[src/rtl/intr_ctrl_if.sv]
// intr_ctrl_if -- request/acknowledge bundle between the interrupt controller and its
// environment (external IRQ source, pipeline status and fetch control unit).
//   irq_in      external interrupt request, active high, asynchronous to clk
//   int_en      global interrupt enable; 0 blocks new intr assertion
//   stall_in    pipeline stall; 1 = not a safe point
//   fetch_busy  fetch unit in FETCH2/WAIT/BRANCH; 1 = not a safe point
//   int_clr     acknowledge from fetch control, high while it loads PC from M[1]
//   rti_retire  one-cycle pulse when an RTI loads PC
//   intr        interrupt request to fetch control
//   in_service  an ISR is executing
//   irq_pending an edge is latched and not yet delivered
//   lost_cnt    saturating count of dropped interrupt edges
//   state_o     controller state (0 IDLE, 1 ARM, 2 REQ, 3 ISR)
// Modports: master = environment side, slave = controller side.
interface intr_ctrl_if;
  logic       irq_in;
  logic       int_en;
  logic       stall_in;
  logic       fetch_busy;
  logic       int_clr;
  logic       rti_retire;
  logic       intr;
  logic       in_service;
  logic       irq_pending;
  logic [7:0] lost_cnt;
  logic [1:0] state_o;

  modport master (
    output irq_in, int_en, stall_in, fetch_busy, int_clr, rti_retire,
    input  intr, in_service, irq_pending, lost_cnt, state_o
  );

  modport slave (
    input  irq_in, int_en, stall_in, fetch_busy, int_clr, rti_retire,
    output intr, in_service, irq_pending, lost_cnt, state_o
  );
endinterface

[src/rtl/intr_ctrl.sv]
// intr_ctrl -- single-source interrupt controller. Detects rising edges on irq_in, holds a
// pending request until the pipeline reaches a safe point, raises intr until fetch control
// acknowledges with int_clr, then tracks the ISR until rti_retire. One further edge can be
// queued while a request is outstanding; extra edges are counted in lost_cnt (saturating).
// Ports:
//   clk    clock, rising edge
//   reset  asynchronous, active-low
//   bus    intr_ctrl_if.slave (see interface for signal list)
// Build option: define INTR_CTRL_SYNC_EN to pass irq_in through a 2-flop synchronizer,
// which adds two cycles to every irq_in-to-intr latency. Undefined: irq_in used directly.
module intr_ctrl (
  input logic        clk,
  input logic        reset,
  intr_ctrl_if.slave bus
);

  typedef enum logic [1:0] {
    StIdle = 2'd0,
    StArm  = 2'd1,
    StReq  = 2'd2,
    StIsr  = 2'd3
  } state_e;

  state_e     state_q;
  logic       irq_q;
  logic       pending_q;
  logic       intr_q;
  logic       in_service_q;
  logic [7:0] lost_q;

  logic irq_s;
  logic irq_edge;
  logic safe_point;
  logic lost_inc;

`ifdef INTR_CTRL_SYNC_EN
  logic sync1_q, sync2_q;

  always_ff @(posedge clk or negedge reset) begin
    if (!reset) begin
      sync1_q <= 1'b0;
      sync2_q <= 1'b0;
    end else begin
      sync1_q <= bus.irq_in;
      sync2_q <= sync1_q;
    end
  end

  assign irq_s = sync2_q;
`else
  assign irq_s = bus.irq_in;
`endif

  assign irq_edge   = irq_s & ~irq_q;
  assign safe_point = bus.int_en & ~bus.stall_in & ~bus.fetch_busy;

  // An edge is dropped when one is already queued. Leaving ARM for REQ delivers the queued
  // one, so a simultaneous edge takes its place instead of being lost.
  always_comb begin
    lost_inc = 1'b0;
    if (irq_edge && pending_q && (state_q != StIdle)) begin
      lost_inc = !((state_q == StArm) && safe_point);
    end
  end

  always_ff @(posedge clk or negedge reset) begin
    if (!reset) begin
      state_q      <= StIdle;
      irq_q        <= 1'b0;
      pending_q    <= 1'b0;
      intr_q       <= 1'b0;
      in_service_q <= 1'b0;
      lost_q       <= 8'd0;
    end else begin
      irq_q <= irq_s;
      if (lost_inc && (lost_q != 8'hff)) begin
        lost_q <= lost_q + 8'd1;
      end
      unique case (state_q)
        StIdle: begin
          if (irq_edge) begin
            state_q   <= StArm;
            pending_q <= 1'b1;
          end
        end
        StArm: begin
          if (safe_point) begin
            state_q   <= StReq;
            intr_q    <= 1'b1;
            pending_q <= irq_edge;
          end
        end
        StReq: begin
          if (irq_edge && !pending_q) begin
            pending_q <= 1'b1;
          end
          if (bus.int_clr) begin
            state_q      <= StIsr;
            intr_q       <= 1'b0;
            in_service_q <= 1'b1;
          end
        end
        StIsr: begin
          if (irq_edge && !pending_q) begin
            pending_q <= 1'b1;
          end
          if (bus.rti_retire) begin
            in_service_q <= 1'b0;
            // A same-cycle edge counts as pending before the return decision.
            state_q      <= (pending_q || irq_edge) ? StArm : StIdle;
          end
        end
        default: state_q <= StIdle;
      endcase
    end
  end

  assign bus.intr        = intr_q;
  assign bus.in_service  = in_service_q;
  assign bus.irq_pending = pending_q;
  assign bus.lost_cnt    = lost_q;
  assign bus.state_o     = state_q;

endmodule

[src/flat_wrapper.sv]
// flat-port wrapper written by rule: the top's interface ports become plain ports
module intr_ctrl_flat 
  (clk, reset, bus_irq_in, bus_int_en, bus_stall_in, bus_fetch_busy, bus_int_clr, bus_rti_retire, bus_intr, bus_in_service, bus_irq_pending, bus_lost_cnt, bus_state_o);
  intr_ctrl_if bus_i ();
  input logic clk;
  input logic reset;
  input wire logic [$bits(bus_i.irq_in)-1:0] bus_irq_in;
  input wire logic [$bits(bus_i.int_en)-1:0] bus_int_en;
  input wire logic [$bits(bus_i.stall_in)-1:0] bus_stall_in;
  input wire logic [$bits(bus_i.fetch_busy)-1:0] bus_fetch_busy;
  input wire logic [$bits(bus_i.int_clr)-1:0] bus_int_clr;
  input wire logic [$bits(bus_i.rti_retire)-1:0] bus_rti_retire;
  output wire logic [$bits(bus_i.intr)-1:0] bus_intr;
  output wire logic [$bits(bus_i.in_service)-1:0] bus_in_service;
  output wire logic [$bits(bus_i.irq_pending)-1:0] bus_irq_pending;
  output wire logic [$bits(bus_i.lost_cnt)-1:0] bus_lost_cnt;
  output wire logic [$bits(bus_i.state_o)-1:0] bus_state_o;
  assign bus_i.irq_in = bus_irq_in;
  assign bus_i.int_en = bus_int_en;
  assign bus_i.stall_in = bus_stall_in;
  assign bus_i.fetch_busy = bus_fetch_busy;
  assign bus_i.int_clr = bus_int_clr;
  assign bus_i.rti_retire = bus_rti_retire;
  assign bus_intr = bus_i.intr;
  assign bus_in_service = bus_i.in_service;
  assign bus_irq_pending = bus_i.irq_pending;
  assign bus_lost_cnt = bus_i.lost_cnt;
  assign bus_state_o = bus_i.state_o;
  intr_ctrl u_core (.clk(clk), .reset(reset), .bus(bus_i));
endmodule
[config.mk]
export PLATFORM = ihp-sg13g2
export DESIGN_NAME = intr_ctrl_flat
export DESIGN_NICKNAME = d
export VERILOG_FILES = /design/src/rtl/intr_ctrl_if.sv /design/src/rtl/intr_ctrl.sv /design/src/flat_wrapper.sv
export SDC_FILE = /design/constraint.sdc
export NUM_CORES = 1
export LEC_CHECK = 0
export BUFFER_PORTS_ARGS = -buffer_cell sg13g2_buf_2
export CAP_MARGIN = 20
export CORE_AREA = 20 20 83 86
export DETAILED_ROUTE_END_ITERATION = 10
export DIE_AREA = 0 0 103 106
export GPL_ROUTABILITY_DRIVEN = 0
export PLACE_DENSITY = 0.64
export SLEW_MARGIN = 5
export SYNTH_ARGS = -nofsm -noshare
export SYNTH_HDL_FRONTEND = slang
export SYNTH_SLANG_ARGS = --single-unit
[constraint.sdc]
create_clock -name clk -period 0.9 [get_ports clk]
set_input_delay 0 -clock clk [delete_from_list [all_inputs] [get_ports clk]]
set_output_delay 0 -clock clk [all_outputs]
set_load 0.02 [all_outputs]
==> impl_summary.txt, run 1 <==
----------------------------------------------------
[Outcome]
  Outcome ... finished, violations left
  Violated checks ... negative setup slack

[Clocking]
  TritonCTS clock tree ... built
  TritonCTS sink count ... 14
  Clock root buffer master ... sg13g2_buf_2
  Maximum buffer depth of the clock tree ... 2
  Num CTS Buffers ... 3
  Latest clock arrival within the worst-skew pair ... 180 ps
  Clock transition at the register clock pins on the worst setup and hold paths after CTS ... 90 ps
  H-Tree Depth ... 1

[Final layout]
  Post-synthesis to final-layout area growth ... 29.8%
  Filler instances ... 241
  Leading cell types in the layout, fill and taps excluded ... sg13g2_buf_2, sg13g2_buf_1, sg13g2_nand2_1
  Ratio of cells with drive above 1 in the final layout ... 39.5%
  Most frequent standard cell in the layout excluding fill and tap cells ... sg13g2_buf_2
  Cell Count, Final, Fillers Out ... 114
  Fin nets ... 123
  Antenna fix cells ... 0

[Pwr]
  Leakage component of the power ... 134 nW
  Total Power Consumption ... 0.00204 W
  Worst ir drop on vdd ... 5.75 mV
  Cell Pwr Density ... 1180 nW/um2

[Floorplan]
  IO Count ... 21
  Width of the die ... 103 um
  DIE AREA ... 10900 um2
  Core area ... 3770 um2
  # Taps ... 0
  Effective utilization at floorplan ... 35.1%
  Number of rows in the core area ... 16
  Y dimension of the die ... 106 um

[Run]
  Max Cap Violations ... 0

[Yosys]
  Synthesized area divided by synthesized cell count ... 18.2 um2
  Net count after synthesis ... 81
  Number of instances in the synthesized netlist ... 73
  Synth Warn # ... 1
  Register bit count reported by yosys ... 14
  Sequential area share after synthesis ... 51.7%
  Number of distinct library cells after synthesis ... 25
  Netlist area before placement ... 1330 um2

[Timing]
  Setup slack after layout ... -99.6 ps
  Final Max Tran Viols ... 0
  Setup-violating endpoint count in the final report ... 6
  Slew at the pin closest to its max-slew limit ... 175 ps
  Clock Skew ... 12.1 ps
  RSZ-0062 raised after global routing ... yes
  Final worst-path cycle share ... 111%
  Max transition margin ... 93.0%
  Shortest period the worst path allows ... 1000 ps
  Maximum achievable frequency ... 1000 MHz
  Number of max-fanout violations in the final report ... 0
  Final number of hold-violating endpoints ... 0

[Routing]
  Routed len/inst ... 23.3 um
  Vias per cell ... 5.58
  Metal3 routed WL ... 1300 um
  Number of vias after detailed routing ... 636
  Pre-antenna DRT Iters ... 4
  Wire length reported by the detailed router ... 2660 um
  Wire length on Metal2 ... 1330 um
  DR WL Metal4 ... 32 um
  ANT nets after route ... 0
  Max layer used ... Metal4
  Total DRC errors in the routed layout ... 0
  Iter 0 DRT Violations ... 29

[Placement]
  Setup WS pre-CTS ... -29.3 ps
  Half-perimeter wire length after detailed placement ... 2060 um
  Post-Place Cells ... 107
  Number of buffers inserted by port buffering ... 20

[Worst setup path]
  Cell with the biggest individual delay on the critical path ... sg13g2_dfrbpq_2
  Critical path's top delay family ... simple AND/OR/NAND/NOR gates
  Category of the most critical setup path ... reg2reg
  Element type at the critical path start ... register
  Buffering stage count on the worst path with inverters included ... 1
  Required time of the worst setup path ... 980 ps
  Crit end category ... register
  Reg-to-reg setup timing slack ... -100 ps
  Critical path's largest stage delay ... 220 ps
  Max FO, Critical Path ... 4
  Worst-path cell chain ... o21ai_1 > or2_2 > buf_2 > nor3_1 > mux2_1
  Critical path data arrival time ... 1080 ps

[GRT]
  Number of global-route vias before repair ... 645
  Total GRT Usage ... 3.32%
  Antenna violations before repair ... 0
  Largest net degree at the start of global routing ... 9
  First-pass GRT wire length ... 3890 um
  Overflow left after global routing ... 0

[Min path]
  Worst min-delay path category ... in2reg

----------------------------------------------------
kinds of logic (layout without fill, tap and decap cells):
| logic type | count (synthesis) | in the layout | synth area share [%] |
|---|---|---|---|
| multiplexers | 6 | 6 | 8.34 |
| AND/OR/NAND/NOR | 31 | 31 | 23.7 |
| flip-flops | 14 | 14 | 51.7 |
| XOR/XNOR | 2 | 2 | 2.19 |
| buffers and inverters | 8 | 49 | 4.65 |
| AO/OA/AOI/OAI | 12 | 12 | 9.44 |
where the power goes:
group	switching [W]	internal, W
clock network	0.000124	0.0000795
registers	0.0000619	0.00109
logic	0.000382	0.000297
final timing paths:
kind,start,to,depth (start not counted)
min in group asynchronous,reset,u_core.bus.lost_cnt[0]$_DFFE_PN0P_,1
worst min register to register,u_core.bus.intr$_DFFE_PN0P_,u_core.bus.intr$_DFFE_PN0P_,2
worst max register to register,u_core.bus.state_o[0]$_DFFE_PN0P_,u_core.bus.lost_cnt[4]$_DFFE_PN0P_,5
worst min-delay path,bus_int_clr,u_core.bus.in_service$_DFFE_PN0P_,3
max in group asynchronous,reset,u_core.bus.state_o[1]$_DFFE_PN0P_,2
worst max-delay path,u_core.bus.state_o[0]$_DFFE_PN0P_,u_core.bus.lost_cnt[4]$_DFFE_PN0P_,5
registers in the layout, indices dropped and copies added, names as in the netlist:
signal / count
u_core.bus.lost_cnt: 8
u_core.bus.irq_pending: 1
u_core.irq_q: 1
u_core.bus.state_o: 2
u_core.bus.in_service: 1
u_core.bus.intr: 1
repair_timing:
action,in CTS,in global routing
endpoints found under the setup margin,9,10
gates resized for setup,2,4
pin swaps,5,2
hold endpoints to repair,1,0
setup buffers,0,2
hold buffers,1,0
routing by layer:
metal / track usage [%] / vias up
Metal1: - / 344
Metal2: 7.49 / 284
Metal3: 5.99 / 8
Metal4: 0 / 0
Metal5: 0 / -
tightest hold or removal path, cell delays in order:
cell and delay (ps):
sg13g2_buf_2 60, sg13g2_a21oi_1 70, sg13g2_o21ai_1 60
final cells by class:
type                    instances  area [um2]  area share (%)
clock buffers                   4        34.5            2.00
inverters                       6        32.7            1.90
multi-input cells              51         624            36.2
flip-flops and latches         14         697            40.5
repair buffers                 39         334            19.4
synth_stat cells:
| master | number | area (um2) |
|---|---|---|
| sg13g2_nand2b_1 | 1 | 9.07 |
| sg13g2_inv_1 | 6 | 32.7 |
| sg13g2_nor2_1 | 3 | 21.8 |
| sg13g2_nand2_1 | 9 | 65.3 |
| sg13g2_buf_4 | 2 | 29.0 |
| sg13g2_nor2b_1 | 2 | 18.1 |
| sg13g2_and4_1 | 1 | 14.5 |
| sg13g2_mux2_1 | 5 | 90.7 |
| sg13g2_dfrbpq_1 | 14 | 686 |
| sg13g2_nand4_1 | 2 | 21.8 |
| sg13g2_a21oi_1 | 1 | 9.07 |
| sg13g2_or2_1 | 2 | 18.1 |
| sg13g2_nor3_2 | 1 | 16.3 |
| sg13g2_xor2_1 | 1 | 14.5 |
| sg13g2_nand2b_2 | 1 | 14.5 |
| sg13g2_mux2_2 | 1 | 20.0 |
| sg13g2_a22oi_1 | 1 | 10.8 |
| sg13g2_and3_1 | 1 | 12.7 |
| sg13g2_nor4_2 | 2 | 43.5 |
| sg13g2_o21ai_1 | 6 | 54.4 |
| sg13g2_nor4_1 | 2 | 21.8 |
| sg13g2_xnor2_1 | 1 | 14.5 |
| sg13g2_a21o_1 | 4 | 50.8 |
| sg13g2_nor3_1 | 3 | 27.2 |
| sg13g2_and2_1 | 1 | 9.07 |
through the flow:
step | setup TNS (ps) | hold WS [ps] | util, % | area (um2)
floorplan | -130 | 32.2 | - | 1360
global placement | -31.1 | 111 | 43.1 | 1630
detailed placement | -120 | 107 | 43.1 | 1630
CTS | -67.6 | 35.5 | 44.5 | 1680
global route | -572 | 37.6 | 45.6 | 1720
finish | -261 | 43.2 | 45.6 | 1720
(Power assumes the default switching activity.)
==> inputs of run 2 (changes only) <==
ABC_AREA = 1   (was unset)
CORE_AREA = 18 18 81 84   (was 20 20 83 86)
CTS_BUF_LIST = sg13g2_buf_16   (was unset)
DIE_AREA = 0 0 99 102   (was 0 0 103 106)
==> run 2 against run 1 <==
Compared with the run above: the flow still finishes with violations (negative setup slack); maximum frequency increased by 8.9%; synthesized area increased by 0.27%; die area decreased by 7.5%; non-clock buffer count increased by 6; first-iteration DRC count decreased by 10%; combinational power increased by 27%; synthesized cell count increased by 19%; register-to-register slack improved by 80 ps; sequential power increased by 4%; clock skew decreased by 11 ps; wire length increased by 3.6%; clock power increased to 3.3 times the previous value; largest power group unchanged.
==> impl_summary.txt, run 2 <==
----------------------------------------------------
[Outcome]
  Outcome ... finished, violations left
  Violated checks ... negative setup slack

[Timing]
  Final Max Tran Viols ... 0 (unchanged)
  Number of max-fanout violations in the final report ... 0 (unchanged)
  RSZ-0062 raised after global routing ... yes
  Slew at the pin closest to its max-slew limit ... 171 ps (-4.00 ps)
  Max transition margin ... 93.2% (+0.16 points)
  Final number of hold-violating endpoints ... 0 (unchanged)
  Final worst-path cycle share ... 102% (-9.1 points)
  Setup slack after layout ... -17.6 ps (+82.0 ps)
  Fin Hold WS ... 131 ps (+88.0 ps)
  Maximum achievable frequency ... 1090 MHz (+8.9%)
  Shortest period the worst path allows ... 918 ps (-82.0 ps)
  Clock Skew ... 1.20 ps (-10.9 ps)
  Setup-violating endpoint count in the final report ... 6 (unchanged)

[GRT]
  Antenna violations before repair ... 0 (unchanged)
  Largest net degree at the start of global routing ... 9 (unchanged)
  Overflow left after global routing ... 0 (unchanged)
  Total GRT Usage ... 3.78% (+0.45 points)
  First-pass GRT wire length ... 4140 um (+6.5%)
  Number of global-route vias before repair ... 685 (+6.2%)

[Yosys]
  Number of distinct library cells after synthesis ... 20 (-20%)
  Main flop type after synthesis ... sg13g2_dfrbpq_1
  Register bit count reported by yosys ... 14 (unchanged)
  Cell type with the highest aggregate area in the netlist ... sg13g2_dfrbpq_1
  Netlist area before placement ... 1330 um2 (+0.27%)
  Portion of synthesized cell area occupied by the leading cell type ... 51.6% (-0.14 points)
  Synthesized area divided by synthesized cell count ... 15.3 um2 (-16%)
  Leading post-synthesis cells by instance count ... sg13g2_nand2_1, sg13g2_dfrbpq_1, sg13g2_inv_1
  Largest cells by area after synthesis ... sg13g2_dfrbpq_1, sg13g2_nand2_1, sg13g2_o21ai_1
  Net count after synthesis ... 95 (+17%)
  Number of instances in the synthesized netlist ... 87 (+19%)
  Most used standard cell by instance count after synthesis ... sg13g2_nand2_1
  Synth Warn # ... 1 (unchanged)
  Sequential area share after synthesis ... 51.6% (-0.14 points)

[Placement]
  Half-perimeter wire length after detailed placement ... 1930 um (-6.3%)
  Placed inst area ... 1610 um2 (-1.2%)
  Post-Place Cells ... 118 (+10%)
  Number of buffers inserted by port buffering ... 20 (unchanged)
  Setup WS pre-CTS ... -19.1 ps (+10.2 ps)

[Worst setup path]
  Reg-to-reg setup timing slack ... -20 ps (+80 ps)
  Worst setup startpoint ... u_core.bus.lost_cnt[1]$_DFFE_PN0P_
  Cell with the biggest individual delay on the critical path ... sg13g2_dfrbpq_2
  Reg2reg path depth ... 6 (+1)
  Category of the most critical setup path ... reg2reg
  Startpoint of the worst-slack reg-to-reg timing path ... u_core.bus.lost_cnt[1]$_DFFE_PN0P_
  Element type at the critical path start ... register
  Required time of the worst setup path ... 910 ps (-70 ps)
  Critical path data arrival time ... 920 ps (-160 ps)
  Max FO, Critical Path ... 3 (-1)
  Worst reg2reg endpoint ... u_core.bus.lost_cnt[7]$_DFFE_PN0P_
  End point of the critical path ... u_core.bus.lost_cnt[7]$_DFFE_PN0P_
  Critical path's largest stage delay ... 180 ps (-40 ps)
  Worst-path cell chain ... nand2_2 > nor3_2 > buf_1 > nand3_1 > nor2_1 > a21o_1
  Crit end category ... register

[Routing]
  Wire length reported by the detailed router ... 2750 um (+3.6%)
  ANT nets after route ... 0 (unchanged)
  Total DRC errors in the routed layout ... 0 (unchanged)
  Vias per cell ... 5.08 (-8.9%)
  Routed len/inst ... 20.2 um (-13%)
  Iter 0 DRT Violations ... 26 (-10%)
  Pre-antenna DRT Iters ... 4 (unchanged)
  Number of vias after detailed routing ... 691 (+8.6%)

[Floorplan]
  Number of rows in the core area ... 17 (+1)
  DIE AREA ... 10100 um2 (-7.5%)
  IO Count ... 21 (unchanged)
  Core area ... 4010 um2 (+6.2%)
  Width of the die ... 99 um (-3.9%)
  # Taps ... 0 (unchanged)
  Effective utilization at floorplan ... 33.2% (-2.0 points)
  Y dimension of the die ... 102 um (-3.8%)

[Pwr]
  Net switching component of the power ... 0.000748 W (+32%)
  Leakage component of the power ... 141 nW (+4.9%)
  Worst ir drop on vdd ... 10.9 mV (+90%)
  Cell Pwr Density ... 1420 nW/um2 (+20%)
  Sequential group share of total power ... 43.9% (-13 points)
  Clk pwr share ... 24.6% (+15 points)
  Internal power summed over all cells ... 0.00197 W (+35%)
  Combinational fraction of design power ... 31.5% (-1.8 points)
  Switching part of the total power ... 27.5% (-0.41 points)

[Final layout]
  Cell Count, Final, Fillers Out ... 136 (+19%)
  Ratio of cells with drive above 1 in the final layout ... 39.0% (-0.50 points)
  Leading cell types in the layout, fill and taps excluded ... sg13g2_buf_1, sg13g2_buf_2, sg13g2_nand2_1
  Fin nets ... 145 (+18%)
  Area taken by multi-input logic gates ... 640 um2 (+2.6%)
  Post-Layout Inst Area ... 1910 um2 (+11%)
  Post-synthesis to final-layout area growth ... 43.8%
  Filler instances ... 253 (+5.0%)
  Largest register FFs ... 8 (unchanged)
  Most frequent standard cell in the layout excluding fill and tap cells ... sg13g2_buf_1
  Antenna fix cells ... 0 (unchanged)
  Area taken by flip-flops and latches ... 697 um2 (unchanged)

[Run]
  Max Cap Violations ... 0 (unchanged)

[Clocking]
  H-Tree Depth ... 1 (unchanged)
  Latest clock arrival within the worst-skew pair ... 120 ps (-60 ps)
  Num CTS Buffers ... 3 (unchanged)
  Clock root buffer master ... sg13g2_buf_16
  TritonCTS sink count ... 14 (unchanged)
  TritonCTS clock tree ... built
  Maximum buffer depth of the clock tree ... 2 (unchanged)
  Clock transition at the register clock pins on the worst setup and hold paths after CTS ... 20 ps (-70 ps)

[Min path]
  Worst min-delay path category ... in2async

----------------------------------------------------
==> run 2: changes by cell type in the layout (fill, tap and decap cells not counted), sizes merged, moves of 2 or more <==
cell and delta:
nand2 +20, inv +4, nand3 +3, xnor2 +2, nor4 -4, mux2 -6, or2 -2, nor2 +4
buf +5, a21o -2
==> run 2: kinds of logic after synthesis <==
kind of cell	after synthesis	share of synthesized area, %
AND/OR/NAND/NOR	51	32.7
XOR/XNOR	5	5.46
flip-flops	14	51.6
buffers and inverters	9	4.23
AO/OA/AOI/OAI	8	6.00
==> run 2: per-stage QoR <==
| stage | total power [W] | utilization [%] | TNS [ps] |
|---|---|---|---|
| after floorplan | 0.00165 | - | -1.58 |
| after global placement | 0.00190 | 40.0 | -4.00 |
| after detailed placement | 0.00191 | 40.0 | -44.0 |
| after CTS | 0.00262 | 45.3 | -1.05 |
| after global routing | 0.00286 | 47.7 | -594 |
| final | 0.00272 | 47.7 | -59.1 |
==> run 2: metal layers <==
layer | up-vias | global-route usage, % | wire (um)
Metal5 | - | 0 | 0
Metal4 | 0 | 0 | 35
Metal1 | 387 | - | -
Metal2 | 292 | 8.98 | 1530
Metal3 | 12 | 6.35 | 1190
==> run 2: repair_timing <==
item,in CTS,in global routing
hold buffers,1,0
setup buffers,7,7
endpoints found under the hold margin,1,0
pin swaps,6,7
endpoints found under the setup margin,6,12
gates resized for setup,1,12
==> run 2: area by class of cell <==
class,count,share of cell area [%]
Multi-Input combinational cell,64,33.5
Sequential cell,14,36.4
Inverter,9,3.13
Clock buffer,3,7.12
Clock inverter,1,0.285
Timing Repair Buffer,45,19.5
==> run 2: worst min-delay path by stage <==
stage | startpoint | endpoint | slack [ps] | cells past startpoint
2_1_floorplan | bus_irq_in | u_core.irq_q$_DFF_PN0_ | 30 | 0
3_3_place_gp | bus_irq_in | u_core.irq_q$_DFF_PN0_ | 100 | 1
3_5_place_dp | bus_irq_in | u_core.irq_q$_DFF_PN0_ | 100 | 1
4_1_cts | reset | u_core.bus.lost_cnt[3]$_DFFE_PN0P_ | 130 | 1
5_1_grt | reset | u_core.bus.lost_cnt[3]$_DFFE_PN0P_ | 130 | 1
6_report | reset | u_core.bus.lost_cnt[3]$_DFFE_PN0P_ | 130 | 1
==> run 2: power groups by stage <==
stage                     Combinational, W  Sequential [W]  Clock (W)
final                             0.000858         0.00120   0.000669
after global routing              0.000943         0.00121   0.000704
after CTS                         0.000744         0.00120   0.000684
after detailed placement          0.000691         0.00122          0
after global placement            0.000691         0.00121          0
after floorplan                   0.000329         0.00132          0
==> run 2: critical path, delay by kind of cell, from the launching register on <==
| family | cells | cell delay [ps] |
|---|---|---|
| AO/OA/AOI/OAI | 1 | 100 |
| buffers and inverters | 1 | 110 |
| AND/OR/NAND/NOR | 4 | 410 |
| flip-flops | 1 | 180 |
